**src/rtl/glb_ld_addr_gen_pkg.sv**
```systemverilog
// Shared global-buffer types: header layout, loop controls, mode and FSM encodings,
// width constants and small header helpers used by the load address generator.
package glb_ld_addr_gen_pkg;

  localparam int LOOP_LEVEL          = 4;
  localparam int GLB_ADDR_WIDTH      = 22;
  localparam int MAX_RANGE_WIDTH     = 21;
  localparam int MAX_STRIDE_WIDTH    = 11;
  localparam int MAX_NUM_WORDS_WIDTH = 21;

  typedef enum logic [1:0] {
    MODE_OFF       = 2'd0,
    MODE_NORMAL    = 2'd1,
    MODE_REPEAT    = 2'd2,
    MODE_AUTO_INCR = 2'd3
  } glb_mode_e;

  typedef enum logic [1:0] {
    ST_IDLE     = 2'd0,
    ST_LOAD     = 2'd1,
    ST_ACTIVE   = 2'd2,
    ST_INACTIVE = 2'd3
  } ld_state_e;

  typedef struct packed {
    logic [MAX_RANGE_WIDTH-1:0]  range;
    logic [MAX_STRIDE_WIDTH-1:0] stride;
  } loop_ctrl_t;

  typedef struct packed {
    logic                           valid;
    logic [GLB_ADDR_WIDTH-1:0]      start_addr;
    logic [MAX_NUM_WORDS_WIDTH-1:0] num_active_words;
    logic [MAX_NUM_WORDS_WIDTH-1:0] num_inactive_words;
    loop_ctrl_t [LOOP_LEVEL-1:0]    loop_ctrl;
  } dma_ld_header_t;

  // A programmed range of zero behaves like a single iteration.
  function automatic logic [MAX_RANGE_WIDTH-1:0] eff_range(input logic [MAX_RANGE_WIDTH-1:0] r);
    return (r == '0) ? MAX_RANGE_WIDTH'(1) : r;
  endfunction

  function automatic logic hdr_single_word(input dma_ld_header_t h);
    logic single;
    single = 1'b1;
    for (int i = 0; i < LOOP_LEVEL; i++) begin
      if (eff_range(h.loop_ctrl[i].range) != MAX_RANGE_WIDTH'(1)) single = 1'b0;
    end
    return single;
  endfunction

endpackage

```
**src/rtl/glb_ld_addr_gen_hdr_fifo.sv**
```systemverilog
// glb_hdr_fifo: small first-word-fall-through header queue; a push into a full
// queue is accepted only when a pop happens in the same cycle.
module glb_hdr_fifo #(
  parameter int WIDTH = 8,
  parameter int DEPTH = 4
) (
  input  logic             clk,
  input  logic             reset,
  input  logic             push_i,
  input  logic [WIDTH-1:0] push_data_i,
  input  logic             pop_i,
  output logic [WIDTH-1:0] pop_data_o,
  output logic             full_o,
  output logic             empty_o
);
  localparam int PW = (DEPTH > 1) ? $clog2(DEPTH) : 1;

  logic [WIDTH-1:0] mem_q [DEPTH];
  logic [PW-1:0]    wr_ptr_q, rd_ptr_q;
  logic [PW:0]      count_q;
  logic             do_push, do_pop;

  assign full_o     = (count_q == (PW+1)'(DEPTH));
  assign empty_o    = (count_q == '0);
  assign do_pop     = pop_i && !empty_o;
  assign do_push    = push_i && (!full_o || do_pop);
  assign pop_data_o = mem_q[rd_ptr_q];

  always_ff @(posedge clk) begin
    if (do_push) mem_q[wr_ptr_q] <= push_data_i;
  end

  always_ff @(posedge clk) begin
    if (reset) begin
      wr_ptr_q <= '0;
      rd_ptr_q <= '0;
      count_q  <= '0;
    end else begin
      if (do_push) wr_ptr_q <= wr_ptr_q + 1'b1;
      if (do_pop)  rd_ptr_q <= rd_ptr_q + 1'b1;
      case ({do_push, do_pop})
        2'b10:   count_q <= count_q + 1'b1;
        2'b01:   count_q <= count_q - 1'b1;
        default: count_q <= count_q;
      endcase
    end
  end

endmodule

```
**src/rtl/glb_ld_addr_gen.sv**
```systemverilog
// Global-buffer load address generator: queues DMA headers and walks a nested
// loop address pattern per header, with optional active/inactive duty cycling.
module glb_ld_addr_gen
  import glb_ld_addr_gen_pkg::*;
#(
  parameter int LOOP_LEVEL          = glb_ld_addr_gen_pkg::LOOP_LEVEL,
  parameter int QUEUE_DEPTH         = 4,
  parameter int GLB_ADDR_WIDTH      = glb_ld_addr_gen_pkg::GLB_ADDR_WIDTH,
  parameter int MAX_RANGE_WIDTH     = glb_ld_addr_gen_pkg::MAX_RANGE_WIDTH,
  parameter int MAX_STRIDE_WIDTH    = glb_ld_addr_gen_pkg::MAX_STRIDE_WIDTH,
  parameter int MAX_NUM_WORDS_WIDTH = glb_ld_addr_gen_pkg::MAX_NUM_WORDS_WIDTH
) (
  input  logic                      clk,
  input  logic                      reset,
  input  logic [1:0]                cfg_mode,
  input  logic                      hdr_wr_en,
  input  dma_ld_header_t            hdr_wr_data,
  output logic                      hdr_full,
  output logic                      hdr_ovf,
  input  logic                      strm_start,
  output logic                      rdrq_valid,
  input  logic                      rdrq_ready,
  output logic [GLB_ADDR_WIDTH-1:0] rdrq_addr,
  output logic                      rdrq_last,
  output logic                      strm_done,
  output logic                      busy
);
  localparam int AW = GLB_ADDR_WIDTH;
  localparam int RW = MAX_RANGE_WIDTH;
  localparam int NW = MAX_NUM_WORDS_WIDTH;

  glb_mode_e      mode;
  dma_ld_header_t fifo_head;
  logic           fifo_empty, fifo_pop;
  logic           unused_hdr_valid;

  ld_state_e      state_q;
  logic [AW-1:0]  start_q, addr_q;
  logic [NW-1:0]  act_words_q, inact_words_q, act_cnt_q, inact_cnt_q;
  logic [RW-1:0]  range_q [LOOP_LEVEL];
  logic [AW-1:0]  step_q  [LOOP_LEVEL];
  logic [RW-1:0]  itr_q   [LOOP_LEVEL];
  logic [AW-1:0]  acc_q   [LOOP_LEVEL];
  logic           last_q, done_q, ovf_q;

  logic [LOOP_LEVEL:0]   carry;
  logic [LOOP_LEVEL-1:0] at_end, end_d, unit_range;
  logic [RW-1:0]         itr_d    [LOOP_LEVEL];
  logic [AW-1:0]         acc_d    [LOOP_LEVEL];
  logic [AW-1:0]         addr_sum [LOOP_LEVEL+1];
  logic                  unused_carry, duty_en, rep_last;

  assign mode             = glb_mode_e'(cfg_mode);
  assign fifo_pop         = (state_q == ST_LOAD);
  assign unused_hdr_valid = fifo_head.valid;
  assign unused_carry     = carry[LOOP_LEVEL];

  glb_hdr_fifo #(
    .WIDTH($bits(dma_ld_header_t)),
    .DEPTH(QUEUE_DEPTH)
  ) u_hdr_fifo (
    .clk        (clk),
    .reset      (reset),
    .push_i     (hdr_wr_en),
    .push_data_i(hdr_wr_data),
    .pop_i      (fifo_pop),
    .pop_data_o (fifo_head),
    .full_o     (hdr_full),
    .empty_o    (fifo_empty)
  );

  // Each level keeps itr*step in its own accumulator, so the address is a plain sum.
  assign carry[0]    = 1'b1;
  assign addr_sum[0] = start_q;
  generate
    for (genvar gi = 0; gi < LOOP_LEVEL; gi++) begin : g_level
      assign at_end[gi]       = (itr_q[gi] == range_q[gi] - 1'b1);
      assign carry[gi+1]      = carry[gi] & at_end[gi];
      assign itr_d[gi]        = !carry[gi] ? itr_q[gi] : (at_end[gi] ? '0 : itr_q[gi] + 1'b1);
      assign acc_d[gi]        = !carry[gi] ? acc_q[gi] : (at_end[gi] ? '0 : acc_q[gi] + step_q[gi]);
      assign end_d[gi]        = (itr_d[gi] == range_q[gi] - 1'b1);
      assign unit_range[gi]   = (range_q[gi] == RW'(1));
      assign addr_sum[gi+1]   = addr_sum[gi] + acc_d[gi];
    end
  endgenerate

  assign duty_en  = (act_words_q != '0) && (inact_words_q != '0);
  assign rep_last = &unit_range;

  always_ff @(posedge clk) begin
    if (reset) begin
      state_q       <= ST_IDLE;
      start_q       <= '0;
      addr_q        <= '0;
      act_words_q   <= '0;
      inact_words_q <= '0;
      act_cnt_q     <= '0;
      inact_cnt_q   <= '0;
      last_q        <= 1'b0;
      done_q        <= 1'b0;
      ovf_q         <= 1'b0;
      for (int i = 0; i < LOOP_LEVEL; i++) begin
        range_q[i] <= '0;
        step_q[i]  <= '0;
        itr_q[i]   <= '0;
        acc_q[i]   <= '0;
      end
    end else begin
      done_q <= 1'b0;
      if (hdr_wr_en && hdr_full && !fifo_pop) ovf_q <= 1'b1;
      case (state_q)
        ST_IDLE: begin
          if (strm_start && !fifo_empty && (mode != MODE_OFF)) state_q <= ST_LOAD;
        end
        ST_LOAD: begin
          start_q       <= fifo_head.start_addr;
          addr_q        <= fifo_head.start_addr;
          act_words_q   <= fifo_head.num_active_words;
          inact_words_q <= fifo_head.num_inactive_words;
          act_cnt_q     <= '0;
          inact_cnt_q   <= '0;
          last_q        <= hdr_single_word(fifo_head);
          for (int i = 0; i < LOOP_LEVEL; i++) begin
            range_q[i] <= eff_range(fifo_head.loop_ctrl[i].range);
            step_q[i]  <= AW'({fifo_head.loop_ctrl[i].stride[MAX_STRIDE_WIDTH-1:0], 1'b0});
            itr_q[i]   <= '0;
            acc_q[i]   <= '0;
          end
          state_q <= ST_ACTIVE;
        end
        ST_ACTIVE: begin
          if (rdrq_ready) begin
            if (last_q) begin
              // Header complete: rewind so REPEAT can reissue without a reload.
              done_q    <= 1'b1;
              addr_q    <= start_q;
              act_cnt_q <= '0;
              last_q    <= rep_last;
              for (int i = 0; i < LOOP_LEVEL; i++) begin
                itr_q[i] <= '0;
                acc_q[i] <= '0;
              end
              case (mode)
                MODE_REPEAT:    state_q <= ST_ACTIVE;
                MODE_AUTO_INCR: state_q <= fifo_empty ? ST_IDLE : ST_LOAD;
                default:        state_q <= ST_IDLE;
              endcase
            end else begin
              addr_q <= addr_sum[LOOP_LEVEL];
              last_q <= &end_d;
              for (int i = 0; i < LOOP_LEVEL; i++) begin
                itr_q[i] <= itr_d[i];
                acc_q[i] <= acc_d[i];
              end
              if (duty_en) begin
                if (act_cnt_q == act_words_q - 1'b1) begin
                  act_cnt_q   <= '0;
                  inact_cnt_q <= '0;
                  state_q     <= ST_INACTIVE;
                end else begin
                  act_cnt_q <= act_cnt_q + 1'b1;
                end
              end
            end
          end
        end
        ST_INACTIVE: begin
          if (inact_cnt_q == inact_words_q - 1'b1) state_q <= ST_ACTIVE;
          else                                     inact_cnt_q <= inact_cnt_q + 1'b1;
        end
        default: state_q <= ST_IDLE;
      endcase
    end
  end

  assign rdrq_valid = (state_q == ST_ACTIVE);
  assign rdrq_addr  = addr_q;
  assign rdrq_last  = last_q && rdrq_valid;
  assign strm_done  = done_q;
  assign busy       = (state_q != ST_IDLE);
  assign hdr_ovf    = ovf_q;

endmodule
```
**config.mk**
```make
export PLATFORM = asap7
export DESIGN_NAME = glb_ld_addr_gen
export DESIGN_NICKNAME = d
export VERILOG_FILES = /design/src/rtl/glb_ld_addr_gen_pkg.sv /design/src/rtl/glb_ld_addr_gen_hdr_fifo.sv /design/src/rtl/glb_ld_addr_gen.sv
export SDC_FILE = /design/constraint.sdc
export NUM_CORES = 2
export LEC_CHECK = 0
export ABC_CLOCK_PERIOD_IN_PS = 2250
export BUFFER_PORTS_ARGS = -buffer_cell BUFx2_ASAP7_75t_R
export CORE_MARGIN = 0.5
export CORE_UTILIZATION = 58
export CORNER = BC
export CTS_CLUSTER_DIAMETER = 30
export DETAILED_ROUTE_END_ITERATION = 12
export HOLD_SLACK_MARGIN = 3.0
export PLACE_DENSITY = 0.79
export SLEW_MARGIN = 5
export SYNTH_ARGS = -nofsm -noshare
export SYNTH_HDL_FRONTEND = slang
export SYNTH_SLANG_ARGS = --single-unit
```
**constraint.sdc**
```tcl
# times in ps, capacitances in fF
create_clock -name clk -period 2250 [get_ports clk]
set_input_delay 112.5 -clock clk [delete_from_list [all_inputs] [get_ports clk]]
set_output_delay 112.5 -clock clk [all_outputs]
set_load 2 [all_outputs]
```
# Word-level counts from Yosys, hierarchy flattened
# Memory sizes are Yosys's and may differ from the RTL's. A register that Yosys moved wholly into a read port is not among the register bits.
# Index checks and enable logic that the tools add are counted.
# totals
register_bits,140
mem_bits_rw,1072
mem_count,5
# classes
add_sub_neg,24
eq_ne,35
muxes,100
bitwise_logic,34
n_reduce_logical,31
# mem_list
name,depth,word_bits,read_ports,rd_ports_with_merged_regs,write_ports,line_no,source
u_hdr_fifo.mem_q,4,193,1,1,1,glb_ld_addr_gen_hdr_fifo.sv:18,logic [WIDTH-1:0] mem_q [DEPTH];
acc_q,4,22,4,0,4,glb_ld_addr_gen.sv:43,logic [AW-1:0] acc_q [LOOP_LEVEL];
itr_q,4,21,4,0,4,glb_ld_addr_gen.sv:42,logic [RW-1:0] itr_q [LOOP_LEVEL];
range_q,4,21,4,0,4,glb_ld_addr_gen.sv:40,logic [RW-1:0] range_q [LOOP_LEVEL];
step_q,4,11,4,0,4,glb_ld_addr_gen.sv:41,logic [AW-1:0] step_q [LOOP_LEVEL];
# ops
op,count
$mux 21,36
$mux 22,21
$eq 21x21->1,10
$add 22x22->22,8
$add 21x1->21 const B,6
$sub 21x1->21 const B,6
$eq 21x1->1 const B,4
$logic_not 21->1,4
$ne 21x1->1 const B,4
$pmux 21 s3,1
$mux 11,4
$pmux 22 s2,1
$pmux 21 s2,1
$reduce_bool 21->1,2
$or 1x1->1,32
$mux 1,24
$mux 2,8
$eq 2x2->1 const B,5
$logic_and 1x1->1,8
$ne 2x2->1 const B,4
$pmux 2 s4,1
$reduce_and 4->1,2
$reduce_bool 2->1,4
$ne 2x1->1 const B,3
19 further kinds,25

# Depth between registers and ports, before layout
# An unclocked memory read counts as a cell.
# depth
word_depth,11
mapped_depth,38

# Cells and area by module
# A second synthesis with hierarchy kept.
# unflattened
cells_unflattened,8078
area_unflattened_um2,1009.665
# by_module_without_submodules
mod,n_inst,cells_per_inst,area_each_um2,seq_area_each_um2
glb_hdr_fifo,1,4348,532.214,227.740
glb_ld_addr_gen,1,3730,477.451,126.263

# Least setup slack after synthesis
# OpenSTA, ideal clock, no wires.
# synth_path
kind,register -> register
startpoint,memory range_q[1][1] in the netlist's numbering
endpoint,register addr_q[21] (netlist: rdrq_addr[21])
setup_time_ps,15.1
t_arrival_ps,904.3
setup_slack_ps,1330.6
stages_incl_launch_ff,37
cell_sequence,DFFHQNx1 BUFx6f AND4x1 BUFx6f AND5x2 XNOR2x2 XNOR2x2 OR3x1 OR5x1 OR4x1 BUFx2 BUFx2 OR3x1 AND3x1 FAx1 INVx1 FAx1 FAx1 INVx1 OR3x1 OR2x2 INVx1 FAx1 MAJx2 OA221x2 OA21x2 MAJx2 MAJx2 MAJx2 OA221x2 OR3x1 OA21x2 XNOR2x2 XNOR2x2 XNOR2x2 AND4x1 OR3x1
# synth_rtl
item,line_no,source
"start, declared",glb_ld_addr_gen.sv:40,
"end signal, assigned",glb_ld_addr_gen.sv:117,addr_q <= fifo_head.start_addr;
"end signal, assigned",glb_ld_addr_gen.sv:136,addr_q <= start_q;
"end signal, assigned",glb_ld_addr_gen.sv:149,addr_q <= addr_sum[LOOP_LEVEL];
"end, declared",glb_ld_addr_gen.sv:38,"logic [AW-1:0] start_q, addr_q;"

==> impl_results.md <==
- Antenna-violating nets left: 0
- Wire per inst: 2.70 um
- Tcrit/Tclk final: 0.511
- Routability congestion estimate: 0.627
- Leading cell type in the layout, fill and taps excluded: AO21x1
- First-pass GRT wire length: 31600 um
- CP top delay family: simple AND/OR/NAND/NOR gates
- PortBufs: 226
- Slew Viols, Final: 38
- Synth cell types: 45
- Antenna Cells: 0
- Critical path class: flip-flop to flip-flop
- Syn nets: 7794
- Final setup fails: 0
- Post-synthesis sequential area ratio: 0.364
- Cell mode on critical path: XNOR2x2
- Yosys Warn Count: 1
- Fin util: 0.596
- Most common flop cell mapped by yosys: DFFHQNx1
- Yosys reg bits: 1210
- H-tree Lvls: 2
- Slew HR: -0.164
- Ys async rst share: 0
- Worst Setup Start Kind: flip-flop
- CTS Sinks: 1210
- Clock latency at the later pin of the worst-skew pair: 93 ps
- Area delta synth->final: 2.28%
- Fill cells: 8220
- Clock Tree Root: BUFx8
- Initial core utilization: 0.582
- Placed cell count: 7631
- GRT Resource Usage Total: 0.139
- CTS resizes: 0
- Synthesized area: 968 um^2
- IO Pins: 228
- GR Util M2: 0.341
- Fmax: 869 MHz
- Worst hold path class: input port to flip-flop
- Fin. Hold Viols: 0
- Largest net degree at the start of global routing: 130
- P per Cell Area: 3950 nW/um^2
- Worst-Margin Slew: 373 ps
- GRT Max-Usage Layer: M2
- Via count: 66.1k
- Static leakage: 0.642 uW
- Placement Rows: 151
- R2R cell count: 33
- Fin cells: 7744
- Number of CTS-inserted buffers: 59
- Critical path's slowest cell: AND4x1
- Post-route minimum period: 1151 ps
- Critical path depth: 33
- Max incr delay on CP: 94 ps
- Area of the die: 1750 um^2
- Hpwl dp: 14700 um
- TritonCTS clock tree: done
- Syn Area/Cell: 0.129 um^2
- CP bufs+invs: 4
- Peak supply drop: 0.00162 V
- Grt M3 use: 0.270
- GRT overflow: 0
- Core footprint: 1660 um^2
- Syn Inst Count: 7525
- Critical Path AT: 1228 ps
- First-pass iteration count of the detailed router: 7
- Clock slew at reported path FFs: 21 ps
- Iter 0 DRT Violations: 1862
- Layout Nets: 7587
- Setup_tns: 0 ps
- M4 GRT Util: 0.0420
- Crit end category: flip-flop
- Drc violations: 0
- WL final: 20900 um
- Most frequent cells in the layout: AO21x1 (1494), DFFHQNx1 (1208), NOR2x1 (860)
- Max-cap violations: 0
- Hold_buf cts: 0
- Clock Skew: 14.6 ps
- Layout cell share with drive strength beyond 1: 0.264
- Setup Buffers After CTS: 0
- Die Ht: 41.9 um
- WHS Path Cells: 2
- Via density: 8.54
- Status: finished, violations left
- Vias in the first global route: 58.6k
- Clock tree buffer depth: 3
- Worst EP required: 2327 ps
- Worst Path Max Fanout: 25
- Die X: 41.9 um
- Failing checks: max-slew violations
- RSZ-0062 raised after global routing: false
==> flip-flops by register name, indices dropped and copies added, names as in the netlist, named ones only <==
| signal | flops |
|---|---|
| u_hdr_fifo.mem_q | 768 |
| strm_done | 1 |
| inact_words_q | 21 |
| last_q | 1 |
| range_q | 84 |
| hdr_ovf | 1 |
| acc_q | 88 |
| act_cnt_q | 21 |
| itr_q | 84 |
| u_hdr_fifo.rd_ptr_q | 2 |
| rdrq_addr | 22 |
| u_hdr_fifo.count_q | 3 |
| inact_cnt_q | 21 |
| u_hdr_fifo.wr_ptr_q | 2 |
| act_words_q | 21 |
| state_q | 2 |
| start_q | 22 |
| step_q | 44 |
==> path summary, 6_finish.rpt <==
path	start	endpoint	slack, ps
max	range_q[1][0]$_SDFFCE_PN0P_	rdrq_addr[21]$_SDFFE_PP0P_	1099
min	hdr_wr_data[136]	u_hdr_fifo.mem_q[0][136]$_DFFE_PP_	35
max reg2reg	range_q[1][0]$_SDFFCE_PN0P_	rdrq_addr[21]$_SDFFE_PP0P_	1099
min reg2reg	step_q[1][10]$_SDFFCE_PN0P_	step_q[1][10]$_SDFFCE_PN0P_	35
==> layer usage <==
layer  vias to the layer above  wire (um)
M1                       25300          -
M2                       36200       7760
M3                        4202       9720
M4                         450       2830
M5                          13        591
M6                           6         15
M7                           -         32
==> through the flow <==
stage	hold WS [ps]	setup WS (ps)	area, um^2	total power (uW)
2_1_floorplan	34.0	1331	968	3130
3_3_place_gp	35.1	1126	961	3280
3_5_place_dp	35.1	1122	961	3300
4_1_cts	27.7	1120	989	3900
5_1_grt	29.4	1085	990	4010
6_report	34.7	1099	990	3910
==> cell usage after synthesis (all sizes together) (74+ instances only) <==
library cell	instances	area (um^2)
AND3	187	16.4
AO21	1496	131
OAI22	142	20.7
OA211	74	8.63
OR3	165	14.4
OAI21	181	21.1
INV	395	17.3
BUF	554	41.2
XOR2	111	17.8
DFFHQN	1210	353
AND5	91	11.0
XNOR2	308	49.4
OR2	182	15.9
AND4	110	11.2
NAND2	152	13.3
NOR2	860	75.2
AND2	503	44.0
OA21	228	23.3
==> where the power goes <==
group | total [uW] | leakage, uW | internal, uW | switching, uW
clock | 619 | 0.0264 | 322 | 297
sequential | 1500 | 0.190 | 1290 | 212
combinational | 1790 | 0.425 | 1010 | 780
==> kinds of logic after synthesis <==
kind of cell | after synthesis | share of synthesized area
buffers and inverters | 949 | 0.0604
adders and majority gates | 131 | 0.0230
xor gates and xnor gates | 419 | 0.0694
DFF | 1210 | 0.364
and+or+nand+nor | 2414 | 0.229
AOI/OAI and AO/OA | 2402 | 0.254
==> layout make-up <==
cell class | count | area, um^2 | share of cell area
timing repair buffer | 286 | 23.5 | 0.0238
clock inverter | 18 | 3.28 | 0.00331
clock buffer | 91 | 24.8 | 0.0250
sequential | 1210 | 353 | 0.356
multi-input combinational | 5366 | 557 | 0.563
tap | 378 | 11.0 | 0.0111
inverter | 395 | 17.3 | 0.0175
Note: power is estimated with default switching activity, not from simulation.
